$ cat src/rtl/vga_pkg.sv
`default_nettype none
// ============================================================================
// Module      : vga_pkg
// Description : Shared types, default 640x480@60 timing and timing helpers
//               for the VGA stream output stage.
// Revision    : 1.0 - initial release
// ============================================================================
package vga_pkg;

    typedef enum logic [1:0] {
        IDLE   = 2'd0,
        RESYNC = 2'd1,
        WAIT   = 2'd2,
        RUN    = 2'd3
    } vga_state_e;

    // One axis of raster timing, regions in output order.
    typedef struct packed {
        int unsigned active;
        int unsigned fp;
        int unsigned sync;
        int unsigned bp;
    } vga_axis_t;

    localparam int unsigned c_DEF_H_ACTIVE = 640;
    localparam int unsigned c_DEF_H_FP     = 16;
    localparam int unsigned c_DEF_H_SYNC   = 96;
    localparam int unsigned c_DEF_H_BP     = 48;
    localparam int unsigned c_DEF_V_ACTIVE = 480;
    localparam int unsigned c_DEF_V_FP     = 10;
    localparam int unsigned c_DEF_V_SYNC   = 2;
    localparam int unsigned c_DEF_V_BP     = 33;

    function automatic int unsigned axis_total(input vga_axis_t a);
        return a.active + a.fp + a.sync + a.bp;
    endfunction

    function automatic int unsigned axis_sync_start(input vga_axis_t a);
        return a.active + a.fp;
    endfunction

    function automatic int unsigned axis_sync_end(input vga_axis_t a);
        return a.active + a.fp + a.sync;
    endfunction

endpackage
`default_nettype wire

$ cat src/rtl/vga_pixel_fifo.sv
`default_nettype none
// ============================================================================
// Module      : vga_pixel_fifo
// Description : Show-ahead FIFO with synchronous flush; head is valid one
//               clock after the write that fills an empty FIFO.
// Revision    : 1.0 - initial release
// ============================================================================
module vga_pixel_fifo #(
    parameter int unsigned WIDTH = 25,
    parameter int unsigned DEPTH = 16
) (
    input  logic             clk,
    input  logic             rst,
    input  logic             i_flush,
    input  logic             i_push,
    input  logic [WIDTH-1:0] i_data,
    input  logic             i_pop,
    output logic [WIDTH-1:0] o_data,
    output logic             o_full,
    output logic             o_empty
);
    localparam int unsigned c_AW = $clog2(DEPTH);

    logic [WIDTH-1:0] r_mem [DEPTH];
    logic [c_AW-1:0]  r_wr_ptr;
    logic [c_AW-1:0]  r_rd_ptr;
    logic [c_AW:0]    r_count;
    logic             w_push;
    logic             w_pop;

    assign o_full  = (r_count == (c_AW+1)'(DEPTH));
    assign o_empty = (r_count == '0);
    assign o_data  = r_mem[r_rd_ptr];
    assign w_push  = i_push & ~o_full;
    assign w_pop   = i_pop & ~o_empty;

    always_ff @(posedge clk) begin
        if (rst || i_flush) begin
            r_wr_ptr <= '0;
            r_rd_ptr <= '0;
            r_count  <= '0;
        end else begin
            if (w_push) r_wr_ptr <= r_wr_ptr + 1'b1;
            if (w_pop)  r_rd_ptr <= r_rd_ptr + 1'b1;
            case ({w_push, w_pop})
                2'b10:   r_count <= r_count + 1'b1;
                2'b01:   r_count <= r_count - 1'b1;
                default: r_count <= r_count;
            endcase
        end
    end

    always_ff @(posedge clk) begin
        if (w_push) r_mem[r_wr_ptr] <= i_data;
    end

endmodule
`default_nettype wire

$ cat src/rtl/vga_stream_out.sv
`default_nettype none
// ============================================================================
// Module      : vga_stream_out
// Description : Parametrised VGA output stage: pixel FIFO, raster timing,
//               frame alignment on start-of-frame and registered pins.
// Revision    : 1.0 - initial release
// ============================================================================
module vga_stream_out
    import vga_pkg::*;
#(
    parameter int unsigned          COLOR_W    = 8,
    parameter int unsigned          H_ACTIVE   = c_DEF_H_ACTIVE,
    parameter int unsigned          H_FP       = c_DEF_H_FP,
    parameter int unsigned          H_SYNC     = c_DEF_H_SYNC,
    parameter int unsigned          H_BP       = c_DEF_H_BP,
    parameter int unsigned          V_ACTIVE   = c_DEF_V_ACTIVE,
    parameter int unsigned          V_FP       = c_DEF_V_FP,
    parameter int unsigned          V_SYNC     = c_DEF_V_SYNC,
    parameter int unsigned          V_BP       = c_DEF_V_BP,
    parameter bit                   HS_POL     = 1'b0,
    parameter bit                   VS_POL     = 1'b0,
    parameter int unsigned          CLK_DIV    = 2,
    parameter int unsigned          FIFO_DEPTH = 16,
    parameter logic [3*COLOR_W-1:0] FILL_COLOR = '0
) (
    input  logic                 clk_clk,
    input  logic                 reset_reset_n,
    input  logic                 enable,
    input  logic [3*COLOR_W-1:0] pix_data,
    input  logic                 pix_sop,
    input  logic                 pix_valid,
    output logic                 pix_ready,
    output logic [COLOR_W-1:0]   redoutput,
    output logic [COLOR_W-1:0]   greenoutput,
    output logic [COLOR_W-1:0]   blueoutput,
    output logic                 hsoutput,
    output logic                 vsoutput,
    output logic                 frame_start,
    output logic                 underflow,
    input  logic                 underflow_clr
);
    localparam int unsigned c_PIX_W   = 3*COLOR_W;
    localparam vga_axis_t   c_H_AXIS  = '{H_ACTIVE, H_FP, H_SYNC, H_BP};
    localparam vga_axis_t   c_V_AXIS  = '{V_ACTIVE, V_FP, V_SYNC, V_BP};
    localparam int unsigned c_H_TOTAL = axis_total(c_H_AXIS);
    localparam int unsigned c_V_TOTAL = axis_total(c_V_AXIS);
    localparam int unsigned c_HW      = $clog2(c_H_TOTAL);
    localparam int unsigned c_VW      = $clog2(c_V_TOTAL);
    localparam int unsigned c_DIV_W   = (CLK_DIV > 1) ? $clog2(CLK_DIV) : 1;

    localparam logic [c_DIV_W-1:0] c_DIV_LAST = c_DIV_W'(CLK_DIV - 1);
    localparam logic [c_HW-1:0]    c_H_LAST   = c_HW'(c_H_TOTAL - 1);
    localparam logic [c_VW-1:0]    c_V_LAST   = c_VW'(c_V_TOTAL - 1);
    localparam logic [c_HW-1:0]    c_H_ACT    = c_HW'(H_ACTIVE);
    localparam logic [c_VW-1:0]    c_V_ACT    = c_VW'(V_ACTIVE);
    localparam logic [c_HW-1:0]    c_HS_BEG   = c_HW'(axis_sync_start(c_H_AXIS));
    localparam logic [c_VW-1:0]    c_VS_BEG   = c_VW'(axis_sync_start(c_V_AXIS));
    // One bit wider so a window ending exactly at TOTAL still compares correctly
    localparam logic [c_HW:0]      c_HS_END   = (c_HW+1)'(axis_sync_end(c_H_AXIS));
    localparam logic [c_VW:0]      c_VS_END   = (c_VW+1)'(axis_sync_end(c_V_AXIS));

    vga_state_e           r_state;
    vga_state_e           w_state_nxt;
    logic [c_DIV_W-1:0]   r_div;
    logic [c_HW-1:0]      r_h_cnt;
    logic [c_VW-1:0]      r_v_cnt;
    logic                 w_hold;
    logic                 w_tick;
    logic                 w_active;
    logic                 w_origin;
    logic                 w_hs_on;
    logic                 w_vs_on;
    logic                 w_rst;
    logic                 w_push;
    logic                 w_pop;
    logic                 w_full;
    logic                 w_empty;
    logic [c_PIX_W:0]     w_head;
    logic                 w_head_sop;
    logic [c_PIX_W-1:0]   w_head_data;
    logic [c_PIX_W-1:0]   w_color;
    logic                 w_fs;
    logic                 w_uf_set;

    assign w_rst       = ~reset_reset_n;
    assign pix_ready   = ~w_full & enable & reset_reset_n;
    assign w_push      = pix_valid & pix_ready;
    assign w_head_sop  = w_head[c_PIX_W];
    assign w_head_data = w_head[c_PIX_W-1:0];
    assign w_hold      = ~reset_reset_n | ~enable | (r_state == IDLE);
    assign w_tick      = (r_div == c_DIV_LAST);
    assign w_active    = (r_h_cnt < c_H_ACT) && (r_v_cnt < c_V_ACT);
    assign w_origin    = (r_h_cnt == '0) && (r_v_cnt == '0);
    assign w_hs_on     = (r_h_cnt >= c_HS_BEG) && ({1'b0, r_h_cnt} < c_HS_END);
    assign w_vs_on     = (r_v_cnt >= c_VS_BEG) && ({1'b0, r_v_cnt} < c_VS_END);

    vga_pixel_fifo #(
        .WIDTH (c_PIX_W + 1),
        .DEPTH (FIFO_DEPTH)
    ) u_fifo (
        .clk     (clk_clk),
        .rst     (w_rst),
        .i_flush (~enable),
        .i_push  (w_push),
        .i_data  ({pix_sop, pix_data}),
        .i_pop   (w_pop),
        .o_data  (w_head),
        .o_full  (w_full),
        .o_empty (w_empty)
    );

    always_ff @(posedge clk_clk) begin
        if (w_hold) begin
            r_div   <= '0;
            r_h_cnt <= '0;
            r_v_cnt <= '0;
        end else begin
            r_div <= w_tick ? '0 : r_div + 1'b1;
            if (w_tick) begin
                if (r_h_cnt == c_H_LAST) begin
                    r_h_cnt <= '0;
                    r_v_cnt <= (r_v_cnt == c_V_LAST) ? '0 : r_v_cnt + 1'b1;
                end else begin
                    r_h_cnt <= r_h_cnt + 1'b1;
                end
            end
        end
    end

    always_ff @(posedge clk_clk) begin
        if (!reset_reset_n) r_state <= IDLE;
        else                r_state <= w_state_nxt;
    end

    always_comb begin
        w_state_nxt = r_state;
        w_pop       = 1'b0;
        w_fs        = 1'b0;
        w_uf_set    = 1'b0;
        w_color     = w_active ? FILL_COLOR : '0;
        case (r_state)
            IDLE: begin
                if (enable) w_state_nxt = RESYNC;
            end
            RESYNC: begin
                // Drain until a start-of-frame word reaches the head
                if (!w_empty) begin
                    if (w_head_sop) w_state_nxt = WAIT;
                    else            w_pop       = 1'b1;
                end
            end
            WAIT: begin
                if (w_tick && w_origin) begin
                    w_state_nxt = RUN;
                    w_pop       = 1'b1;
                    w_color     = w_head_data;
                    w_fs        = 1'b1;
                end
            end
            RUN: begin
                if (w_tick && w_active) begin
                    if (w_empty) begin
                        w_uf_set = 1'b1;
                    end else if (w_origin) begin
                        if (w_head_sop) begin
                            w_pop   = 1'b1;
                            w_color = w_head_data;
                            w_fs    = 1'b1;
                        end else begin
                            w_state_nxt = RESYNC;
                        end
                    end else if (w_head_sop) begin
                        w_state_nxt = WAIT;
                    end else begin
                        w_pop   = 1'b1;
                        w_color = w_head_data;
                    end
                end
            end
            default: w_state_nxt = IDLE;
        endcase
        if (!enable) begin
            w_state_nxt = IDLE;
            w_pop       = 1'b0;
        end
    end

    always_ff @(posedge clk_clk) begin
        if (w_hold) begin
            redoutput   <= '0;
            greenoutput <= '0;
            blueoutput  <= '0;
            hsoutput    <= ~HS_POL;
            vsoutput    <= ~VS_POL;
            frame_start <= 1'b0;
        end else if (w_tick) begin
            redoutput   <= w_color[c_PIX_W-1 -: COLOR_W];
            greenoutput <= w_color[2*COLOR_W-1 -: COLOR_W];
            blueoutput  <= w_color[COLOR_W-1:0];
            hsoutput    <= w_hs_on ? HS_POL : ~HS_POL;
            vsoutput    <= w_vs_on ? VS_POL : ~VS_POL;
            frame_start <= w_fs;
        end else begin
            frame_start <= 1'b0;
        end
    end

    always_ff @(posedge clk_clk) begin
        if (!reset_reset_n || !enable) underflow <= 1'b0;
        else if (w_uf_set)             underflow <= 1'b1;
        else if (underflow_clr)        underflow <= 1'b0;
    end

endmodule
`default_nettype wire

$ cat config.mk
export PLATFORM = asap7
export DESIGN_NAME = vga_stream_out
export DESIGN_NICKNAME = d
export VERILOG_FILES = /design/src/rtl/vga_pkg.sv /design/src/rtl/vga_pixel_fifo.sv /design/src/rtl/vga_stream_out.sv
export SDC_FILE = /design/constraint.sdc
export NUM_CORES = 1
export LEC_CHECK = 0
export ABC_AREA = 1
export ABC_CLOCK_PERIOD_IN_PS = 650
export BUFFER_PORTS_ARGS = -buffer_cell BUFx2_ASAP7_75t_R
export CAP_MARGIN = 10
export CORE_AREA = 1 1 34.5 18
export CORNER = TC
export DETAILED_ROUTE_END_ITERATION = 8
export DIE_AREA = 0 0 35.5 19
export GPL_TIMING_DRIVEN = 0
export HOLD_SLACK_MARGIN = 8.0
export PLACE_DENSITY = 0.85
export SETUP_SLACK_MARGIN = 30.0
export SKIP_LAST_GASP = 1
export SLEW_MARGIN = 20
export SYNTH_ARGS = -nofsm -noshare
export SYNTH_HDL_FRONTEND = slang
export SYNTH_SLANG_ARGS = --single-unit
$ cat constraint.sdc
# times in ps, capacitances in fF
create_clock -name clk_clk -period 650 [get_ports clk_clk]
set_clock_uncertainty 5 [all_clocks]
set_input_delay 32.5 -clock clk_clk [delete_from_list [all_inputs] [get_ports clk_clk]]
set_output_delay 32.5 -clock clk_clk [all_outputs]
set_load 5 [all_outputs]
==> metrics.yaml, run 1 <==
crit_path_end: "u_fifo.r_count[3]"
yosysWarnings: 1
holdCritPathClass: "input pin to register"
synth_compound_area_frac: 0.286
crit_path_max_fanout: 10
use_m2: 0.387
ys_types: 38
drc: 0
layout-drive-gt1-share: 0.189
clockBufferDepth: 3
wl_per_cell_um: 3.31
grtUsageTotal: 0.156
coreArea_um2: 560
cp.required_ps: 732
yosysSeqAreaShare: 0.447
die_h_um: 19
first_iter_violations: 626
finalHoldViolations: 0
dieArea_um2: 675
synth-simple-area-share: 0.200
maxSlewHeadroom: 0.698
vias: 24500
period_share: 0.841
worstSetupPathType: "register to register"
ios: 59
synth_top_area_share: 0.447
antenna_cells: 0
start_util: 0.545
clk_pin_slew_ps: 24
cts_buffers: 22
slew_violations: 0
cp-end-kind: "register"
async_flop_share: 0
overflow: 0
grt_util_m3: 0.274
std_cell_rows: 62
grt_max_degree: 30
worstMarginPinSlew_ps: 96.7
routed_wl_um: 9020
drt.antenna.violating_nets: 0
irDropWorstVdd_v: 0.00314
synth_cells: 2356
synth_area_leaders: "DFFHQNx1 (45%), AO21x1 (19%), NOR2x1 (13%), AOI21x1 (5.7%), BUFx2 (4.1%)"
synth_top_area_cell: "DFFHQNx1"
rr_endpoint: "u_fifo.r_count[3]"
htreeDepth: 1
cts_sinks: 468
layout_common_cells: "AO21x1 (675), DFFHQNx1 (468), NOR2x1 (456)"
cp-start-kind: "register"
status: "finished clean"
r2r_slack_ps: 104
place.gp.congestion: 0.657
placed_cell_area_um2: 314
top_usage_layer: "M2"
first_pass_iters: 4
port_buffers: 58
cts_tree: "done"
synth_fa_ha_area_frac: 0.00134
die_w_um: 35.5
rsz0062_at_grt: "false"
synth_top_flop_cell: "DFFHQNx1"
setup_viol: 0
ctsRootBufferMaster: "BUFx8"
syn_area_per_cell_um2: 0.129
cts.repair.resized: 0
fin_tns_setup_ps: 0
synth_comb_area_leader: "compound AO/OA/AOI/OAI gates"
p_leak_nw: 325
synth_area_um2: 305
stdcell_area_um2: 332
final_common_cell: "AO21x1"
synthXorXnorAreaFrac: 0.00210
nets: 2582
area_delta_synth_final_pct: 9.01
worstPathArrival_ps: 628
fmax_mhz: 1830
hold_buffers: 111
syn_nets: 2388
m4_usage: 0.0899
fin_crit_ps: 546
synth_seq_cells: 468
reg2reg_depth: 16
drv_cap: 0
grt_pass1_wl_um: 12800
clock_latency_ps: 102
grt_pass1_vias: 21000
power.density_mw_per_mm2: 5010
cts_setup_buffers: 0
vias_per_cell: 9.00
dp_hpwl_um: 6630
sequential cells by signal, summed over array words and instances, names as in the netlist, 2 cells and up, named ones only:
name / flops
greenoutput: 8
r_h_cnt: 10
r_state: 2
u_fifo.r_rd_ptr: 4
redoutput: 8
r_v_cnt: 10
u_fifo.r_count: 5
blueoutput: 8
u_fifo.r_wr_ptr: 4
u_fifo.r_mem: 400
layer usage:
metal / up-vias / wire, um
M4: 289 / 2170
M2: 12900 / 2920
M7: - / 0
M3: 2953 / 3700
M1: 8364 / -
M5: 30 / 189
M6: 0 / 37
cell type report:
cell class	count	area [um2]
inverter	88	4.11
multi-input combinational	1603	149
buffer	197	15.1
sequential	468	136
fill	2697	227
clock buffer	34	9.55
tap	156	4.55
timing repair buffer	170	12.4
clock inverter	5	0.991
worst min path at each step:
| stage | endpoint | from | cells after the start | slack (ps) |
|---|---|---|---|---|
| after floorplan | u_fifo.r_mem[14][0] | pix_data[0] | 1 | 36 |
| after global placement | vsoutput | vsoutput | 1 | 49 |
| after detailed placement | vsoutput | vsoutput | 1 | 49 |
| after CTS | u_fifo.r_mem[3][24] | pix_sop | 5 | 9 |
| after global routing | u_fifo.r_mem[0][6] | pix_data[6] | 5 | 10 |
| final | u_fifo.r_mem[15][6] | pix_data[6] | 5 | 9 |
cells in the mapped netlist, types with 7 or more instances:
cell / instances
INVx2: 8
OAI21x1: 13
BUFx3: 21
AO21x1: 675
NAND2x1: 48
OA21x2: 21
INVx1: 77
DFFHQNx1: 468
AO32x1: 48
AND3x1: 42
NAND2x2: 9
BUFx2: 170
NOR2x1: 456
AND4x1: 7
OR3x1: 76
AOI21x1: 150
AND2x2: 20
metrics by stage:
stage                     hold slack, ps  utilization  power [mW]  worst slack (ps)  std cells
after global placement              49.4        0.561        1.06               127       2570
after detailed placement            49.2        0.561        1.06               115       2570
after global routing                9.53        0.594        1.69              87.7       2721
after floorplan                     35.7            -        1.04               172       2356
after CTS                           9.06        0.594        1.66               118       2720
final                               9.19        0.594        1.67               104       2721
where the power goes:
part	internal (mW)	switching, mW	leakage [nW]
registers	0.889	0.0216	100
clock network	0.317	0.304	15.7
logic	0.0716	0.0617	209
cell families after synthesis:
| family | Yosys count |
|---|---|
| adders and majority gates | 2 |
| AOI/OAI and AO/OA | 917 |
| and+or+nand+nor | 680 |
| buffers and inverters | 285 |
| DFF | 468 |
| xor gates and xnor gates | 4 |
worst max-delay path: stages (launching register included):
cell and delay [ps]:
DFFHQNx1 54, BUFx4f 32, INVx2 35, AOI21x1 25, AOI21x1 17, NAND2x2 22
AOI21x1 19, AOI21x1 23, NAND2x2 22, OAI21x1 47, NOR2x1 44, FAx1 39
INVx1 24, FAx1 30, XNOR2x2 45, OA21x2 26, NOR2x1 11
Note: power is estimated with default switching activity, not from simulation.
==> run 2: changes to the inputs <==
--- a/config.mk
+++ b/config.mk
@@ -6,7 +6,7 @@
 export NUM_CORES = 1
 export LEC_CHECK = 0
 export ABC_AREA = 1
-export ABC_CLOCK_PERIOD_IN_PS = 650
+export ABC_CLOCK_PERIOD_IN_PS = 560
 export BUFFER_PORTS_ARGS = -buffer_cell BUFx2_ASAP7_75t_R
 export CAP_MARGIN = 10
 export CORE_AREA = 1 1 34.5 18
==> constraint.sdc (replaced) <==
# times in ps, capacitances in fF
create_clock -name clk_clk -period 560 [get_ports clk_clk]
set_clock_uncertainty 5 [all_clocks]
set_input_delay 28 -clock clk_clk [delete_from_list [all_inputs] [get_ports clk_clk]]
set_output_delay 28 -clock clk_clk [all_outputs]
set_load 5 [all_outputs]
==> run 2 against run 1 <==
Against the previous run: flip-flop and latch count is the same; sequential power grew 16%; combinational power grew 17%; critical endpoint unchanged.
==> metrics.yaml, run 2 (same netlist as run 1, synthesis figures left out) <==
n_fill_cell: 2714  # +0.63%
layout_common_cells: "AO21x1 (675), DFFHQNx1 (468), NOR2x1 (455)"
dieArea_um2: 675  # unchanged
grt_pass1_vias: 21000  # +0.39%
maxSlewHeadroom: 0.705  # +0.00709
regMostFlops: "u_fifo.r_mem"
slowest_delay_ps: 54  # about the same
power.density_mw_per_mm2: 5790  # +16%
dp_hpwl_um: 6630  # unchanged
first_pass_iters: 4  # unchanged
worstMarginPinSlew_ps: 94.5  # -2.27 ps
drv_cap: 0  # unchanged
port_buffers: 58  # unchanged
p_comb_frac: 0.081  # about the same
stdcell_area_um2: 334  # +0.49%
p_leak_nw: 327  # +0.56%
crit_path_max_fanout: 10  # unchanged
switchingPower_mw: 0.450  # +16%
fin_crit_ps: 500  # -46.4 ps
worstPathArrival_ps: 582  # -47 ps
cp.required_ps: 642  # -90 ps
cp_cell_sequence: "BUFx4f, INVx2, AOI21x1, AOI21x1, NAND2x2, AOI21x1, AOI21x1, NAND2x2, OAI21x1, NOR2x2, FAx1, INVx1, FAx1, XNOR2x2, OA21x2, NOR2x1"
preCtsSetupSlack_ps: 25.3  # -90.0 ps
ctsRootBufferMaster: "BUFx8"
fin_tns_setup_ps: 0  # unchanged
hp-start: "pix_data[4]"
cts_buffers: 22  # unchanged
p_sw_frac: 0.233  # about the same
nets: 2603  # +0.81%
antenna_cells: 0  # unchanged
slew_violations: 0  # unchanged
finalHoldViolations: 0  # unchanged
clk_pin_slew_ps: 22  # -2 ps
setup_ws_ps: 60.1  # -43.6 ps
cp_slowest_cell: "DFFHQNx1"
vias: 24500  # +0.12%
holdCritPathClass: "input pin to register"
setup_viol: 0  # unchanged
drt.antenna.violating_nets: 0  # unchanged
worstSetupPathType: "register to register"
std_cell_rows: 62  # unchanged
first_iter_violations: 667  # +6.5%
layout-drive-gt1-share: 0.196  # +0.00698
m3RoutedLength_um: 3710  # +0.11%
coreArea_um2: 560  # unchanged
cts_tree: "done"
wl_per_cell_um: 3.29  # -0.82%
clock_latency_ps: 101  # about the same
wl_m4_um: 2160  # -0.18%
cp-end-kind: "register"
pwr-share-seq: 0.546  # about the same
power_frac_clock: 0.373  # about the same
drt-m2-wl_um: 2930  # +0.41%
fmax_mhz: 2000  # +9.3%
period_share: 0.893  # +0.0522
die_h_um: 19  # unchanged
grt_max_degree: 30  # unchanged
irDropWorstVdd_v: 0.00366  # +16%
internal_power_mw: 1.48  # +16%
placed_cell_area_um2: 314  # unchanged
clockBufferDepth: 3  # unchanged
vias_per_cell: 8.94  # -0.65%
reg.largest.list: "u_fifo.r_mem (400), r_h_cnt (10), r_v_cnt (10)"
status: "finished clean"
start_util: 0.545  # unchanged
place_inst: 2570  # unchanged
grtUsageTotal: 0.156  # -0.000354
grt_pass1_wl_um: 12800  # -0.12%
die_w_um: 35.5  # unchanged
rsz0062_at_grt: "false"
fin_cells: 2742  # +0.77%
ios: 59  # unchanged
overflow: 0  # unchanged
cp-start-kind: "register"
area_delta_synth_final_pct: 9.54
cts_sinks: 468  # unchanged
final_common_cell: "AO21x1"
routed_wl_um: 9010  # about the same
drc: 0  # unchanged
cp_common_cell: "AOI21x1"
place.gp.congestion: 0.657  # unchanged
largest_reg_flops: 400  # unchanged
htreeDepth: 1  # unchanged
run 2: final timing paths:
path,endpoint,slack (ps),cells past startpoint
hold / removal,u_fifo.r_mem[3][4],9,5
setup / recovery,u_fifo.r_count[3],60,16
setup reg to reg,u_fifo.r_count[3],60,16
hold reg to reg,vsoutput,50,1
run 2: metrics by stage:
stage                     power, mW  hold WS [ps]   util
after floorplan                1.20          31.2      -
after CTS                      1.93          8.07  0.596
after global placement         1.23          49.4  0.561
after detailed placement       1.23          49.2  0.561
after global routing           1.96          8.21  0.597
final                          1.94          9.08  0.597
run 2: repair_timing:
action | in CTS | in global routing
setup buffers | 0 | 2
endpoints found under the hold margin | 418 | 2
pin swaps | 0 | 1
endpoints found under the setup margin | 1 | 3
hold buffers | 129 | 2
gates resized for setup | 1 | 0
run 2: critical path: cells and delay by family (launching register included):
| kind | cells | cell delay, ps |
|---|---|---|
| adder cells (fa/ha/maj) | 2 | 62 |
| buffers and inverters | 3 | 89 |
| AO/OA/AOI/OAI | 6 | 141 |
| AND/OR/NAND/NOR | 4 | 79 |
| XOR/XNOR | 1 | 44 |
| flip-flops | 1 | 54 |
run 2: layer usage:
layer  part of all wire  track usage  vias up
M7                    0    0.0000836        -
M6               0.0051      0.00181        0
M5                0.018       0.0171       31
M4                 0.24       0.0895      256
M3                 0.41        0.273     2933
M2                 0.33        0.388    12900
M1                    -            -     8406
run 2: area by class of cell:
type | count | area (um2) | share of cell area
Multi-Input combinational cell | 1603 | 149 | 0.447
Sequential cell | 468 | 136 | 0.408
Buffer | 197 | 15.1 | 0.0453
Timing Repair Buffer | 191 | 14.0 | 0.0418
Clock buffer | 34 | 9.55 | 0.0286
Tap cell | 156 | 4.55 | 0.0136
Inverter | 88 | 4.11 | 0.0123
Clock inverter | 5 | 0.991 | 0.00297
run 2: power groups by stage:
stage          Combinational (mW)  Sequential [mW]  Clock, mW
6_report                    0.157             1.06      0.721
2_1_floorplan               0.111             1.09          0
4_1_cts                     0.155             1.06      0.712
3_5_place_dp                0.137             1.10          0
5_1_grt                     0.162             1.06      0.738
3_3_place_gp                0.135             1.09          0
==> run 3: changes to the inputs <==
--- a/config.mk
+++ b/config.mk
@@ -6,16 +6,19 @@
 export NUM_CORES = 1
 export LEC_CHECK = 0
 export ABC_AREA = 1
-export ABC_CLOCK_PERIOD_IN_PS = 560
+export ABC_CLOCK_PERIOD_IN_PS = 590
 export BUFFER_PORTS_ARGS = -buffer_cell BUFx2_ASAP7_75t_R
 export CAP_MARGIN = 10
-export CORE_AREA = 1 1 34.5 18
+export CELL_PAD_IN_SITES_DETAIL_PLACEMENT = 1
+export CELL_PAD_IN_SITES_GLOBAL_PLACEMENT = 1
+export CORE_AREA = 1 1 34.8 18.2
 export CORNER = TC
 export DETAILED_ROUTE_END_ITERATION = 8
-export DIE_AREA = 0 0 35.5 19
+export DIE_AREA = 0 0 35.8 19.2
 export GPL_TIMING_DRIVEN = 0
 export HOLD_SLACK_MARGIN = 8.0
-export PLACE_DENSITY = 0.85
+export PLACE_DENSITY = 0.95
+export RECOVER_POWER = 50
 export SETUP_SLACK_MARGIN = 30.0
 export SKIP_LAST_GASP = 1
 export SLEW_MARGIN = 20
==> constraint.sdc (replaced) <==
# times in ps, capacitances in fF
create_clock -name clk_clk -period 590 [get_ports clk_clk]
set_clock_uncertainty 5 [all_clocks]
set_input_delay 29.5 -clock clk_clk [delete_from_list [all_inputs] [get_ports clk_clk]]
set_output_delay 29.5 -clock clk_clk [all_outputs]
set_load 5 [all_outputs]
==> run 3 against run 2 <==
Against the previous run: first-iteration DRC count down 6.6%; final cell count up 0.33%; combinational power down 3%; clock power down 8.3%; cell area about the same; largest power group unchanged; highest routed layer unchanged.
==> metrics.yaml, run 3 (same netlist as run 1, synthesis figures left out) <==
status: "finished clean"
overflow: 0  # unchanged
area_delta_synth_final_pct: 9.51  # about the same
crit_path_max_fanout: 10  # unchanged
drc: 0  # unchanged
ctsRootBufferMaster: "BUFx8"
multi_input_area_um2: 149  # about the same
p_leak_nw: 326  # -0.40%
clk_pin_slew_ps: 21  # about the same
antenna_cells: 0  # unchanged
cts_sinks: 468  # unchanged
coreArea_um2: 574  # +2.6%
slew_violations: 0  # unchanged
clock_latency_ps: 103  # +2 ps
first_iter_violations: 623  # -6.6%
largest_reg_flops: 400  # unchanged
dieArea_um2: 687  # +1.9%
fmax_mhz: 1840  # -8.0%
htreeDepth: 1  # unchanged
worstMarginPinSlew_ps: 126  # +31.1 ps
power.density_mw_per_mm2: 5440  # -6.1%
first_pass_iters: 4  # unchanged
place_inst: 2572  # +0.078%
cp.required_ps: 671  # +29 ps
reg.largest.list: "u_fifo.r_mem (400), r_h_cnt (10), r_v_cnt (10)"
finalHoldViolations: 0  # unchanged
drv_cap: 0  # unchanged
worstSetupPathType: "register to register"
cp-end-kind: "register"
worstPathArrival_ps: 624  # +43 ps
rsz0062_at_grt: "false"
grt_pass1_wl_um: 13700  # +7.1%
place.gp.congestion: 0.629  # -4.2%
placed_cell_area_um2: 314  # about the same
irDropWorstVdd_v: 0.00238  # -35%
die_w_um: 35.8  # +0.85%
grtUsageTotal: 0.167  # +0.0112
cts_buffers: 23  # +4.5%
maxSlewHeadroom: 0.608  # -0.0972
layout_common_cells: "AO21x1 (675), DFFHQNx1 (468), NOR2x1 (455)"
final_common_cell: "AO21x1"
grt_pass1_vias: 21800  # +3.6%
grt_max_degree: 30  # unchanged
vias_per_cell: 8.88  # -0.70%
fin_crit_ps: 544  # +43.7 ps
n_fill_cell: 4062  # +50%
vias: 24400  # -0.38%
setup_viol: 0  # unchanged
routed_wl_um: 9750  # +8.2%
seq_area_um2: 136  # unchanged
regMostFlops: "u_fifo.r_mem"
dp_hpwl_um: 7140  # +7.7%
wl_per_cell_um: 3.54  # +7.8%
die_h_um: 19.2  # +1.1%
start_util: 0.531  # -0.0138
cts_tree: "done"
nets: 2608  # +0.19%
layout-drive-gt1-share: 0.196  # about the same
ios: 59  # unchanged
period_share: 0.921  # +0.0287
std_cell_rows: 63  # +1.6%
fin_cells: 2751  # +0.33%
stdcell_area_um2: 334  # about the same
clockBufferDepth: 3  # unchanged
holdCritPathClass: "input pin to register"
cp-start-kind: "register"
drt.antenna.violating_nets: 0  # unchanged
port_buffers: 58  # unchanged
fin_tns_setup_ps: 0  # unchanged
[run 3: worst paths after layout]
path | from | to | slack (ps) | cells after the start
setup / recovery | register | u_fifo.r_count[3] | 46 | 16
hold reg to reg | hsoutput | hsoutput | 50 | 1
setup reg to reg | register | u_fifo.r_count[3] | 46 | 16
hold / removal | pix_data[12] | u_fifo.r_mem[15][12] | 10 | 5
[run 3: worst max-delay path, cell delays in order (launching register included)]
cell      delay [ps]
DFFHQNx1          53
BUFx4f            30
INVx1             54
AOI21x1           30
AOI21x1           18
NAND2x2           24
AOI21x1           21
AOI21x1           24
NAND2x2           22
OAI21x1           34
NOR2x2            26
FAx1              36
INVx1             23
FAx1              30
XNOR2x2           44
OA21x2            26
NOR2x1            12
[run 3: per-layer routing]
metal  track usage  wire, um
M6               0        52
M7               0         0
M2           0.410      3220
M4          0.0795      2070
M3           0.308      4190
M5          0.0221       210
[run 3: timing repair]
action | 4_1_cts | 5_1_grt
setup buffers | 0 | 3
hold buffers | 133 | 1
resized for setup | 0 | 1
hold endpoints to repair | 419 | 2
endpoints found under the setup margin | 0 | 1
[run 3: layout make-up]
type	instances	share of cell area
flip-flops and latches	468	0.409
plain buffers	197	0.0451
clock buffers	31	0.0253
clock inverters	11	0.00541
repair buffers	195	0.0427
multi-input cells	1603	0.447
inverters	88	0.0122
well taps	158	0.0138
[run 3: where the power goes]
part | switching, mW | total, mW | internal (mW)
clock network | 0.347 | 0.661 | 0.314
logic | 0.0707 | 0.153 | 0.0816
registers | 0.0240 | 1.00 | 0.980
[run 3: stage by stage]
stage / setup WS, ps / hold slack, ps / util / total power [mW]
floorplan: 112 / 32.7 / - / 1.14
global placement: 64.9 / 50.4 / 0.547 / 1.17
detailed placement: 46.4 / 50.0 / 0.547 / 1.17
CTS: 45.3 / 8.08 / 0.581 / 1.81
global route: 32.0 / 8.74 / 0.582 / 1.84
finish: 46.4 / 9.60 / 0.582 / 1.82
